===== src/rtl/arith_seq_pkg.sv =====
// arith_seq_pkg: shared op codes, FSM states and entry widths for the arithmetic command sequencer
package arith_seq_pkg;
  localparam logic [1:0] OP_ADD = 2'b00;
  localparam logic [1:0] OP_SUB = 2'b01;
  localparam logic [1:0] OP_MUL = 2'b10;
  localparam logic [1:0] OP_DIV = 2'b11;
  typedef enum logic [1:0] {ST_IDLE, ST_DRIVE, ST_CAPTURE} state_t;
  localparam logic [15:0] DBZ_RESULT = 16'hFFFF;
  localparam int RES_W = 27;
  localparam int CMD_W = 18;
endpackage


===== src/rtl/arith_sync_fifo.sv =====
// arith_sync_fifo: show-ahead sync FIFO; ports clk, rst_n, w_en/w_data push, r_en pop, r_data head, full, empty
// A push while full is accepted only together with a pop. When empty, r_data holds the last popped entry.
module arith_sync_fifo #(
  parameter int W = 8,
  parameter int DEPTH = 4
) (
  input  logic         clk,
  input  logic         rst_n,
  input  logic         w_en,
  input  logic [W-1:0] w_data,
  input  logic         r_en,
  output logic [W-1:0] r_data,
  output logic         full,
  output logic         empty
);
  localparam int AW = $clog2(DEPTH);
  logic [W-1:0] mem [DEPTH];
  logic [W-1:0] last;
  logic [AW-1:0] wptr, rptr;
  logic [AW:0] cnt;
  logic wr, rd;
  assign full = cnt == (AW+1)'(DEPTH);
  assign empty = cnt == '0;
  assign rd = r_en && !empty;
  assign wr = w_en && (!full || rd);
  assign r_data = empty ? last : mem[rptr];
  always_ff @(posedge clk or negedge rst_n)
    if (!rst_n) begin
      wptr <= '0;
      rptr <= '0;
      cnt <= '0;
      last <= '0;
    end else begin
      if (wr) wptr <= wptr + 1'b1;
      if (rd) begin
        rptr <= rptr + 1'b1;
        last <= mem[rptr];
      end
      cnt <= cnt + (AW+1)'(wr) - (AW+1)'(rd);
    end
  always_ff @(posedge clk)
    if (wr) mem[wptr] <= w_data;
endmodule


===== src/rtl/arith_cmd_sequencer.sv =====
// arith_cmd_sequencer: queues arithmetic commands, drives them to a combinational unit, queues results
// Ports: cmd_valid/cmd_ready/cmd_a/cmd_b/cmd_sel command stream; op_a/op_b/op_sel to unit, op_c/op_rem back;
// res_valid/res_ready/res_c/res_rem/res_sel/res_dbz result stream; busy.
// Optional ARITH_SEQ_DBZ_CNT_EN adds dbz_count (saturating divide-by-zero count) and dbz_clr.
module arith_cmd_sequencer
  import arith_seq_pkg::*;
#(
  parameter int CMD_DEPTH = 4,
  parameter int RES_DEPTH = 4,
  parameter int SETTLE_CYCLES = 1
) (
  input  logic        clk,
  input  logic        rst_n,
  input  logic        cmd_valid,
  output logic        cmd_ready,
  input  logic [7:0]  cmd_a,
  input  logic [7:0]  cmd_b,
  input  logic [1:0]  cmd_sel,
  output logic [7:0]  op_a,
  output logic [7:0]  op_b,
  output logic [1:0]  op_sel,
  input  logic [15:0] op_c,
  input  logic [7:0]  op_rem,
  output logic        res_valid,
  input  logic        res_ready,
  output logic [15:0] res_c,
  output logic [7:0]  res_rem,
  output logic [1:0]  res_sel,
  output logic        res_dbz,
  output logic        busy
`ifdef ARITH_SEQ_DBZ_CNT_EN
  ,
  output logic [7:0]  dbz_count,
  input  logic        dbz_clr
`endif
);
  localparam int CW = SETTLE_CYCLES > 1 ? $clog2(SETTLE_CYCLES) : 1;
  state_t st, nxt;
  logic [CMD_W-1:0] cmd_head;
  logic [RES_W-1:0] res_entry, res_head;
  logic [CW-1:0] cnt;
  logic cmd_full, cmd_empty, res_full, res_empty, pop, push, res_pop, dbz;
  assign cmd_ready = !cmd_full;
  assign res_valid = !res_empty;
  assign res_pop = res_valid && res_ready;
  assign busy = st != ST_IDLE || !cmd_empty;
  assign dbz = op_sel == OP_DIV && op_b == 8'd0;
  assign res_entry = {dbz ? DBZ_RESULT : op_c, dbz ? op_a : (op_sel == OP_DIV ? op_rem : 8'd0), op_sel, dbz};
  assign {res_c, res_rem, res_sel, res_dbz} = res_head;
  arith_sync_fifo #(.W(CMD_W), .DEPTH(CMD_DEPTH)) u_cmd (
    .clk(clk), .rst_n(rst_n), .w_en(cmd_valid && cmd_ready), .w_data({cmd_a, cmd_b, cmd_sel}),
    .r_en(pop), .r_data(cmd_head), .full(cmd_full), .empty(cmd_empty)
  );
  // Result FIFO accepts a push when full if the consumer pops in the same cycle.
  arith_sync_fifo #(.W(RES_W), .DEPTH(RES_DEPTH)) u_res (
    .clk(clk), .rst_n(rst_n), .w_en(push), .w_data(res_entry),
    .r_en(res_pop), .r_data(res_head), .full(res_full), .empty(res_empty)
  );
  always_ff @(posedge clk or negedge rst_n)
    if (!rst_n) st <= ST_IDLE;
    else st <= nxt;
  always_comb begin
    nxt = st;
    pop = 1'b0;
    push = 1'b0;
    case (st)
      ST_IDLE: begin
        pop = !cmd_empty;
        nxt = cmd_empty ? ST_IDLE : ST_DRIVE;
      end
      ST_DRIVE: nxt = cnt == '0 ? ST_CAPTURE : ST_DRIVE;
      ST_CAPTURE: begin
        push = !res_full || res_pop;
        nxt = push ? ST_IDLE : ST_CAPTURE;
      end
      default: nxt = ST_IDLE;
    endcase
  end
  always_ff @(posedge clk or negedge rst_n)
    if (!rst_n) begin
      op_a <= '0;
      op_b <= '0;
      op_sel <= '0;
      cnt <= '0;
    end else if (pop) begin
      {op_a, op_b, op_sel} <= cmd_head;
      cnt <= CW'(SETTLE_CYCLES - 1);
    end else if (st == ST_DRIVE && cnt != '0) cnt <= cnt - 1'b1;
`ifdef ARITH_SEQ_DBZ_CNT_EN
  always_ff @(posedge clk or negedge rst_n)
    if (!rst_n) dbz_count <= '0;
    else if (dbz_clr) dbz_count <= '0;
    else if (push && dbz && dbz_count != 8'hFF) dbz_count <= dbz_count + 1'b1;
`endif
endmodule

===== config.mk =====
export PLATFORM = asap7
export DESIGN_NAME = arith_cmd_sequencer
export DESIGN_NICKNAME = d
export VERILOG_FILES = /design/src/rtl/arith_seq_pkg.sv /design/src/rtl/arith_sync_fifo.sv /design/src/rtl/arith_cmd_sequencer.sv
export SDC_FILE = /design/constraint.sdc
export NUM_CORES = 1
export LEC_CHECK = 0
export ABC_AREA = 1
export BUFFER_PORTS_ARGS = -buffer_cell BUFx2_ASAP7_75t_R
export CAP_MARGIN = 20
export CORE_ASPECT_RATIO = 0.75
export CORE_MARGIN = 1.2
export CORE_UTILIZATION = 55
export CORNER = WC
export CTS_CLUSTER_DIAMETER = 15
export CTS_CLUSTER_SIZE = 20
export DETAILED_ROUTE_END_ITERATION = 7
export PLACE_DENSITY = 0.76
export RECOVER_POWER = 25
export SETUP_SLACK_MARGIN = 15.0
export SLEW_MARGIN = 10
export SYNTH_ARGS = -nofsm -noshare
export SYNTH_HDL_FRONTEND = slang
export SYNTH_SLANG_ARGS = --single-unit

===== constraint.sdc =====
# times in ps, capacitances in fF
create_clock -name clk -period 460 [get_ports clk]
set_input_delay 92 -clock clk [delete_from_list [all_inputs] [get_ports clk]]
set_output_delay 92 -clock clk [all_outputs]
set_load 2 [all_outputs]

==> results of run 1 <==
## worst register-to-register path, stage delays in order, from the launching register on
cell	delay [ps]
DFFASRHQNx1	106
NAND2x2	25
BUFx3	33
BUFx6f	25
OAI21x1	47
BUFx6f	45
BUFx6f	23
NOR2x2	39
BUFx6f	54
AO21x1	38
NAND2x1	21
## power breakdown
part | internal (W) | switching (W) | leakage [nW]
clock network | 0.000108 | 0.000156 | 64.6
logic | 0.000857 | 0.000973 | 1480
registers | 0.000931 | 0.000132 | 687
## layout make-up
| type | count | area share (%) |
|---|---|---|
| tie cells | 62 | 1.33 |
| well taps | 114 | 1.63 |
| clock inverters | 1 | 0.200 |
| flip-flops and latches | 242 | 37.2 |
| repair inverters | 4 | 0.150 |
| repair buffers | 218 | 10.1 |
| clock buffers | 26 | 1.67 |
| multi-input cells | 869 | 44.5 |
| inverters | 139 | 3.20 |
## logic make-up after synthesis
group	share of synthesized area [%]
AND/OR/NAND/NOR	11.4
adder cells (fa/ha/maj)	0.228
buffers and inverters	7.75
other	0.0244
XOR/XNOR	1.25
AO/OA/AOI/OAI	36.9
flip-flops	42.4
## cells in the final DEF (no fill, tap or decap), types with 62 or more instances in the layout
cell type	count
AOI21x1	85
DFFASRHQNx1	62
AND2x2	78
INVx1	126
AO21x1	246
TIEHIx1	62
OAI21x1	266
NAND2x1	76
DFFHQNx1	180
BUFx2	133
## worst max-delay path by stage
stage                               to  slack, ps
final                        res_c[10]       -117
after floorplan           u_cmd.cnt[1]         14
after CTS                    res_c[14]       -112
after global placement      res_rem[5]         16
after detailed placement      res_c[2]         11
after global routing        res_rem[4]       -136
## registers in the layout, summed over array words and instances, names as in the netlist
register,flops
u_res.rptr,2
u_res.cnt,3
u_cmd.cnt,3
op_b,8
u_cmd.mem,72
u_res.last,27
cnt,1
u_cmd.wptr,2
op_sel,2
u_res.mem,108
st,2
u_cmd.rptr,2
u_res.wptr,2
op_a,8
## through the flow
step	setup WS (ps)	hold slack (ps)	cell area, sq um
global route	-136	-0.503	204
floorplan	14.3	63.8	182
finish	-117	5.31	204
CTS	-112	0.850	198
global placement	16.1	74.8	189
detailed placement	11.4	75.8	189
## timing repair
action	CTS	global route
hold buffers	5	6
endpoints found under the hold margin	26	16
pin swaps	26	22
setup buffers	14	33
gates cloned	5	14
setup endpoints to repair	31	196
resized for setup	81	80
## per-layer routing
metal | vias up | track usage (%) | wire (um)
M6 | 0 | 0 | 0
M1 | 4805 | - | -
M5 | 0 | 1.32 | 81
M3 | 959 | 19.2 | 1730
M7 | - | 0 | 0
M4 | 89 | 3.58 | 637
M2 | 7021 | 29.8 | 1530
==> summary.md, run 1 <==
| Metric | Value |
|---|---|
| Core area | `320 sq um` |
| Max Slew Vio Count | `0` |
| Final Critical Period | `between 500 and 600 ps` |
| Largest net degree at the start of global routing | `42` |
| Vias | `12874` |
| Most common cell in the netlist | `OAI21x1` |
| Cell Rows | `57` |
| Final non-filler cell total | `1675` |
| Dpl hpwl | `2.52 mm` |
| Critical path depth | `8` |
| Vias in the first global route | `10906` |
| Failing checks | `negative setup slack` |
| Fillers | `1630` |
| Final worst setup slack | `-117 ps` |
| Input/output buffers | `93` |
| Ys flop type | `DFFHQNx1` |
| First-pass GRT wire length | `5.94 mm` |
| Seq cells post-synth | `242` |
| H-tree depth | `1` |
| Hold path startpoint | `cmd_a[3]` |
| HP Class | `input port to flop` |
| Worst-path cell chain | `BUFx3, INVx6, BUFx6f, AO21x1, AO21x1, AND2x2, AOI21x1, BUFx3` |
| Synthesis-to-layout area growth | `14.0%` |
| Placed Cells | `1571` |
| Worst Path Buf+Inv | `4` |
| Drt via density | `7.69` |
| Wire per inst | `about 2.4 um` |
| Post-synthesis sequential area ratio | `42.4%` |
| Yosys top cell by area | `DFFHQNx1` |
| Clock tree buffer depth | `3` |
| Outcome | `finished, violations left` |
| CP top delay family | `buffers and inverters` |
| Hold path endpoint | `u_cmd.mem[2][13]` |
| Reg2Reg Setup Slack | `-17 ps` |
| Peak VDD IR | `6.29 mV` |
| Finished Core Util | `63.8%` |
| Register Area | `76.0 sq um` |
| Post-synth top cells | `266 x OAI21x1, 246 x AO21x1, 180 x DFFHQNx1` |
| Worst Path Max Fanout | `7` |
| Post-synth top area share | `about 30%` |
| Hold depth | `3` |
| RSZ-0062 raised after global routing | `true` |
| Routability cong. | `0.563` |
| Max stage delay on crit path | `just under 100 ps` |
| Final-stage net count | `between 1500 and 2000` |
| Starting Density | `56.0%` |
| TritonCTS buffer count | `16` |
| Leak pwr | `2230 nW` |
| Worst R2R End | `u_res.mem[3][5]` |
| Largest cells by area after synthesis | `DFFHQNx1 29%, OAI21x1 17%, DFFASRHQNx1 13%, AO21x1 12%, AOI21x1 5.5%` |
| Max-slew headroom | `18.9%` |
| Share of cells above drive strength 1 | `26.3%` |
| Period utilization | `126%` |
| Max Freq | `1730 MHz` |
| Yosys Warn Count | `1` |
| Cell area after synthesis | `179 sq um` |
| Final setup fails | `89` |
| DRT iter0 DRCs | `279` |
| Slowest-stage cell, CP | `DFFASRHQNx1` |
| Total chip power | `0.00316 W` |
| Inserted Diodes | `0` |
| CP startpoint | `u_res.rptr[1]` |
| Syn avg cell area | `0.132 sq um` |
| Reg2reg start | `u_res.cnt[0]` |
| Max-Cap Viols | `0` |
| I/O pin count | `94` |
| Fraction of registers with async set/reset | `between 20% and 30%` |
| Clock sink total | `242` |
| All-Layer GR Usage | `10.9%` |
| Startpoint Class | `flop` |
| Multi-input logic area | `90.8 sq um` |
| Worst clock skew | `11.4 ps` |
| Routed WL | `about 4 mm` |
| Clock Pin Slew Worst Setup and Hold Paths | `roughly 34 ps` |
| Routed Antenna Nets | `0` |
| Later-pin clock latency in the skew report | `133 ps` |
| CTS tree | `built` |
| Worst reg2reg path depth | `10` |
| DR DRC count | `0` |
| Die height | `between 15 and 20 um` |
| Required @ worst endpoint | `368 ps` |
| Die X-Extent | `around 23 um` |
| Setup TNS | `-3751 ps` |
| Overflow after GRT | `0` |
| Worst-Margin Slew | `between 200 and 300 ps` |
| Setup CP Type | `flop to output pin` |
| Syn Inst Count | `1352` |
| Initial DRT Pass Iterations | `4` |
| Die ar. | `419 sq um` |
| Cell variety after synth | `26` |
| Final hold violation count | `0` |
| Endpoint class of the critical path | `output pin` |
| Arr. time, crit path | `around 500 ps` |
| Root Buffer | `BUFx4` |
| Power per cell area | `around 15000 mW/mm^2` |
Power figures use the tool's default switching activity.
==> inputs of run 2 (changes only) <==
Settings changed: CORE_ASPECT_RATIO 0.75 to default, GPL_TIMING_DRIVEN from default to 0.
==> run 2 against run 1 <==
The run still ends with negative setup slack unresolved. Design area increased by 3.5%. Routed wire length rose by 6.1%. Flip-flop and latch count unchanged. Sequential power about the same. Sequential share of layout area shrank 1.3 points. Setup slack lost 8.5 ps. Final cell count rose by 5.3%. Global-route usage increased by 1.1 points. Critical path depth is the same. Critical path type unchanged. Largest power group unchanged.
==> summary.md, run 2 (synthesized netlist as in run 1, its figures left out) <==
| Metric | Value |
|---|---|
| Outcome | `finished, violations left` |
| Failing checks | `negative setup slack` |
| Largest register FFs | `108 (unchanged)` |
| Wire per inst | `2.40 um (+0.77%)` |
| Setup CP Type | `flop to output pin` |
| Arr. time, crit path | `494 ps (+9 ps)` |
| Routed Antenna Nets | `0 (unchanged)` |
| CTS tree | `built` |
| I/O pin count | `94 (unchanged)` |
| Dpl hpwl | `3.02 mm (+20%)` |
| Worst Path Max Fanout | `5 (-2)` |
| Pre-CTS setup slack | `-61.5 ps (-72.9 ps)` |
| Drt via density | `7.39 (-3.8%)` |
| H-tree depth | `1 (unchanged)` |
| Die ar. | `418 sq um (-0.21%)` |
| Final hold violation count | `0 (unchanged)` |
| Max stage delay on crit path | `100 ps (+2 ps)` |
| Worst clock skew | `11.7 ps (+0.340 ps)` |
| Crit-path most repeated cell | `BUFx6f` |
| Max-Cap Viols | `0 (unchanged)` |
| Finished Core Util | `66.0% (+2.2 points)` |
| Clock tree buffer depth | `3 (unchanged)` |
| Cell Rows | `66 (+16%)` |
| Die X-Extent | `20.4 um (-12%)` |
| Fillers | `1635 (+0.31%)` |
| Later-pin clock latency in the skew report | `135 ps (+2 ps)` |
| DRT iter0 DRCs | `217 (-22%)` |
| Required @ worst endpoint | `368 ps (about the same)` |
| Max Slew Vio Count | `0 (unchanged)` |
| Core area | `320 sq um (+0.15%)` |
| Synthesis-to-layout area growth | `18.1%` |
| TritonCTS buffer count | `16 (unchanged)` |
| Total chip power | `0.00326 W (+3.2%)` |
| Hold_ws | `5.54 ps (+0.225 ps)` |
| Startpoint Class | `flop` |
| Starting Density | `55.9% (-0.084 points)` |
| Initial DRT Pass Iterations | `4 (unchanged)` |
| HP Class | `input port to flop` |
| First-pass GRT wire length | `6.32 mm (+6.4%)` |
| RSZ-0062 raised after global routing | `true` |
| Power per cell area | `15400 mW/mm^2 (-0.31%)` |
| Worst-Margin Slew | `187 ps (-72.3 ps)` |
| Period utilization | `127% (+1.8 points)` |
| Leak pwr | `2350 nW (+5.0%)` |
| Clock Pin Slew Worst Setup and Hold Paths | `34 ps (about the same)` |
| All-Layer GR Usage | `12.0% (+1.1 points)` |
| Vias | `13039 (+1.3%)` |
| Peak VDD IR | `5.25 mV (-16%)` |
| Max-slew headroom | `41.4% (+23 points)` |
| Slowest-stage cell, CP | `DFFASRHQNx1` |
| Final-stage net count | `1673 (+4.6%)` |
| Input/output buffers | `93 (unchanged)` |
| Inserted Diodes | `0 (unchanged)` |
| Largest registers | `u_res.mem: 108 flops, u_cmd.mem: 72 flops, u_res.last: 27 flops` |
| DR DRC count | `0 (unchanged)` |
| Register bank with the most flops | `u_res.mem` |
| Endpoint class of the critical path | `output pin` |
| Final worst setup slack | `-126 ps (-8.50 ps)` |
| Vias in the first global route | `11589 (+6.3%)` |
| Routed WL | `4.23 mm (+6.1%)` |
| Max Freq | `1710 MHz (-1.5%)` |
| Die height | `20.4 um (+13%)` |
| Routability cong. | `0.583 (+3.5%)` |
| Root Buffer | `BUFx4` |
| Most frequent cells in the layout | `266 x OAI21x1, 246 x AO21x1, 180 x DFFHQNx1` |
| Clock sink total | `242 (unchanged)` |
| Final setup fails | `29 (-67%)` |
| Share of cells above drive strength 1 | `29.5% (+3.1 points)` |
| Final Critical Period | `586 ps (+8.50 ps)` |
| Most common cell after layout, fill and taps aside | `OAI21x1` |
| Overflow after GRT | `0 (unchanged)` |
| Worst-path cell chain | `BUFx6f, BUFx6f, BUFx6f, AO21x1, AO21x1, AND2x2, AOI21x1, BUFx3` |
| Largest net degree at the start of global routing | `28 (-33%)` |
## run 2: through the flow
step,cells,TNS (ps),cell area (sq um)
final,1764,-3290,211
after global routing,1764,-4171,211
after CTS,1722,-3264,207
after detailed placement,1640,-2985,193
after global placement,1638,-2262,193
after floorplan,1413,0,182
## run 2: path summary, 6_finish.rpt
check                           startpoint          endpoint  slack (ps)  cells past startpoint
max in group asynchronous            rst_n     u_cmd.rptr[1]         221                      5
setup reg to reg              u_res.cnt[1]      u_res.cnt[2]         -11                      8
hold / removal                     op_c[1]  u_res.mem[2][12]           6                      3
min in group asynchronous            rst_n     u_cmd.wptr[0]          54                      4
setup / recovery             u_res.rptr[0]          res_c[5]        -126                      8
hold reg to reg            u_res.mem[1][2]   u_res.mem[1][2]          75                      1
## run 2: power by group
part | internal (W) | leakage (nW) | switching, W
Combinational | 0.000927 | 1600 | 0.00102
Clock | 0.000105 | 62.7 | 0.000156
Sequential | 0.000930 | 687 | 0.000121
## run 2: worst max-delay path, delay by kind of cell, from the launching register on
kind / cells / cell delay, ps
flip-flops: 1 / 100
AND/OR/NAND/NOR: 1 / 36
AO/OA/AOI/OAI: 3 / 91
buffers and inverters: 4 / 130
## run 2: area by class of cell
cell class	instances	area [sq um]	area share (%)
Sequential cell	242	76.0	35.9
Tap cell	132	3.85	1.82
Clock inverter	1	0.408	0.193
Clock buffer	24	3.27	1.55
Timing Repair Buffer	194	16.6	7.84
Multi-Input combinational cell	869	90.5	42.8
Timing Repair inverter	1	0.0583	0.0276
Tie cell	62	2.71	1.28
Buffer	100	11.5	5.46
Inverter	139	6.47	3.06
## run 2: layer usage
layer	up-vias	track usage [%]	wire (um)
M7	-	0	0
M6	0	0	0
M5	0	1.75	108
M4	104	2.06	469
M3	835	26.5	2200
M2	7151	27.7	1450
M1	4949	-	-
## run 2: repair_timing
action | 4_1_cts | 5_1_grt
resized for setup | 173 | 63
endpoints found under the setup margin | 212 | 164
hold buffers | 3 | 14
cloned | 9 | 5
setup buffers | 45 | 25
pin swaps | 23 | 20
endpoints found under the hold margin | 18 | 33
==> inputs of run 3 (changes only) <==
Settings changed: CELL_PAD_IN_SITES_DETAIL_PLACEMENT from default to 1, CELL_PAD_IN_SITES_GLOBAL_PLACEMENT from default to 2, CORE_UTILIZATION 55 to 38, CTS_BUF_LIST from default to BUFx8_ASAP7_75t_R, PLACE_DENSITY 0.76 to 0.78, TNS_END_PERCENT from default to 20.
==> run 3 against run 2 <==
Flip-flop and latch count is the same. Sequential power is essentially flat. Critical path type unchanged. Non-clock buffer count shrank 30. Setup slack gained 16 ps. Routed wire length grew 15%. Clock skew grew 0.64 ps. Power grew 1.0%. Via count grew 1.6%. Largest cell class unchanged. Clock power grew 2%. The run still ends with negative setup slack unresolved. Global-route usage shrank 2.2 points.
==> summary.md, run 3 (synthesized netlist as in run 1, its figures left out) <==
| Metric | Value |
|---|---|
| Register bank with the most flops | `u_res.mem` |
| Worst-path cell chain | `BUFx6f, BUFx12f, BUFx12f, AO21x1, AO21x1, AND2x4, AOI21x1, BUFx3` |
| Max Freq | `1750 MHz (+2.7%)` |
| Vias in the first global route | `11996 (+3.5%)` |
| Worst clock skew | `12.4 ps (+0.641 ps)` |
| Routability cong. | `0.553 (-5.2%)` |
| Leak pwr | `2320 nW (-1.1%)` |
| DR DRC count | `0 (unchanged)` |
| Overflow after GRT | `0 (unchanged)` |
| Most frequent cells in the layout | `266 x OAI21x1, 246 x AO21x1, 180 x DFFHQNx1` |
| Inserted Diodes | `0 (unchanged)` |
| Dpl hpwl | `3.50 mm (+16%)` |
| First-pass GRT wire length | `7.13 mm (+13%)` |
| Worst R2R End | `u_res.mem[3][9]` |
| Final worst setup slack | `-110 ps (+15.5 ps)` |
| Required @ worst endpoint | `368 ps (about the same)` |
| Endpoint class of the critical path | `output pin` |
| Die ar. | `581 sq um (+39%)` |
| Reg2reg start | `u_res.cnt[0]` |
| DRT iter0 DRCs | `115 (-47%)` |
| Wire per inst | `2.77 um (+16%)` |
| Synthesis-to-layout area growth | `17.7%` |
| Root Buffer | `BUFx8` |
| Share of cells above drive strength 1 | `28.2% (-1.3 points)` |
| TritonCTS buffer count | `16 (unchanged)` |
| Sw frac | `40.3% (+0.58 points)` |
| Input/output buffers | `93 (unchanged)` |
| Max Slew Vio Count | `0 (unchanged)` |
| Combinational share of power | `59.9% (+0.2 points)` |
| Clock Pin Slew Worst Setup and Hold Paths | `37 ps (+3 ps)` |
| Setup CP Type | `flop to output pin` |
| CTS tree | `built` |
| Clock tree buffer depth | `3 (unchanged)` |
| All-Layer GR Usage | `9.84% (-2.2 points)` |
| Largest net degree at the start of global routing | `33 (+18%)` |
| Die height | `24.1 um (+18%)` |
| Clock sink total | `242 (unchanged)` |
| Cell Rows | `79 (+20%)` |
| Failing checks | `negative setup slack` |
| Flop pwr share | `32.0% (-0.3 points)` |
| Max-Cap Viols | `0 (unchanged)` |
| Power per cell area | `15600 mW/mm^2 (+1.3%)` |
| Worst reg2reg path depth | `9 (+1)` |
| Outcome | `finished, violations left` |
| Drt via density | `7.53 (+1.8%)` |
| Routed WL | `4.88 mm (+15%)` |
| Most common cell after layout, fill and taps aside | `OAI21x1` |
| Core area | `462 sq um (+44%)` |
| Worst Path Max Fanout | `10 (+5)` |
| Period utilization | `124% (-3.4 points)` |
| Initial DRT Pass Iterations | `4 (unchanged)` |
| Final-stage net count | `1643 (-1.8%)` |
| Cell internal pwr | `0.00196 W (about the same)` |
| NetSw | `0.00133 W (+2.5%)` |
| Final Critical Period | `570 ps (-15.5 ps)` |
| Finished Core Util | `45.6% (-20 points)` |
| Reg2Reg Setup Slack | `-6 ps (+5 ps)` |
| HP Class | `input port to asynchronous set/reset pin` |
| Later-pin clock latency in the skew report | `118 ps (-17 ps)` |
| CP startpoint | `u_res.rptr[1]` |
| I/O pin count | `94 (unchanged)` |
| Starting Density | `38.8% (-17 points)` |
| Peak VDD IR | `6.77 mV (+29%)` |
| Worst-Margin Slew | `239 ps (+51.3 ps)` |
| Max stage delay on crit path | `98 ps (-3 ps)` |
| Vias | `13247 (+1.6%)` |
| Die X-Extent | `24.1 um (+18%)` |
| Max-slew headroom | `25.4% (-16 points)` |
| Startpoint Class | `flop` |
| Largest registers | `u_res.mem: 108 flops, u_cmd.mem: 72 flops, u_res.last: 27 flops` |
| H-tree depth | `1 (unchanged)` |
| Final setup fails | `54 (+86%)` |
| Placed Cells | `1666 (+1.6%)` |
| Clock group share of total power | `8.1% (about the same)` |
| Largest register FFs | `108 (unchanged)` |
| Final hold violation count | `0 (unchanged)` |
| Final non-filler cell total | `1760 (-0.23%)` |
| Slowest-stage cell, CP | `DFFASRHQNx1` |
| Routed Antenna Nets | `0 (unchanged)` |
| Arr. time, crit path | `478 ps (-16 ps)` |
| RSZ-0062 raised after global routing | `true` |
## run 3: changes by cell type in the layout (fill, tap and decap cells not counted), moves of 2 or more
cell     previous run  this run
NOR2x1             29        26
BUFx4               3         1
INVx1             126       129
INVx3               5         3
INVx4               1         4
BUFx8              14        17
BUFx12f            15        18
INVx2               6         9
NOR2x2              3         6
BUFx3              70        64
BUFx6f             34        32
BUFx2             174       141
## run 3: repair_timing
action / CTS / global route
pin swaps: 34 / 25
endpoints found under the setup margin: 230 / 202
endpoints found under the hold margin: 3 / 0
hold buffers: 2 / 0
resized for setup: 175 / 74
setup buffers: 39 / 20
gates cloned: 4 / 4
## run 3: layout make-up
class                           count  area [sq um]
Sequential cell                   242          76.0
Multi-Input combinational cell    869          90.7
Clock buffer                       17          2.97
Inverter                          139          6.62
Fill cell                        2958           251
Timing Repair inverter              1        0.0583
Tie cell                           62          2.71
Tap cell                          158          4.61
Timing Repair Buffer              163          14.0
Buffer                            101          12.3
Clock inverter                      8         0.714
## run 3: through the flow
step	cell area, sq um	setup TNS, ps	hold slack (ps)	power [W]	setup slack, ps
detailed placement	194	-5148	77.0	0.00278	-93.3
global placement	193	-4583	75.3	0.00277	-92.9
floorplan	182	0	63.8	0.00243	9.03
CTS	207	-3046	14.2	0.00322	-118
finish	211	-2936	14.2	0.00329	-110
global route	211	-4060	7.26	0.00342	-128
## run 3: critical path, delay by kind of cell, from the launching register on
family | cells | cell delay, ps
DFF | 1 | 98
AOI/OAI and AO/OA | 3 | 91
and+or+nand+nor | 1 | 35
buffers and inverters | 4 | 131
## run 3: worst max-delay path by stage
| stage | to | cells past startpoint |
|---|---|---|
| 2_1_floorplan | res_c[10] | 8 |
| 5_1_grt | res_c[1] | 8 |
| 4_1_cts | res_c[2] | 7 |
| 3_5_place_dp | res_c[2] | 9 |
| 3_3_place_gp | res_c[2] | 9 |
| 6_report | res_c[1] | 8 |
## run 3: power groups by stage
stage          Clock [W]  Combinational [W]  Sequential, W
2_1_floorplan          0            0.00137        0.00106
3_3_place_gp           0            0.00169        0.00107
3_5_place_dp           0            0.00171        0.00108
4_1_cts         0.000269            0.00189        0.00106
5_1_grt         0.000283            0.00207        0.00107
6_report        0.000266            0.00197        0.00105
## run 3: routing by layer
| layer | up-vias | wire (um) | GRT usage (%) |
|---|---|---|---|
| M7 | - | 0 | 0 |
| M3 | 639 | 2360 | 19.9 |
| M4 | 92 | 388 | 1.60 |
| M1 | 4888 | - | - |
| M2 | 7628 | 2030 | 24.7 |
| M5 | 0 | 108 | 1.57 |
| M6 | 0 | 0 | 0 |
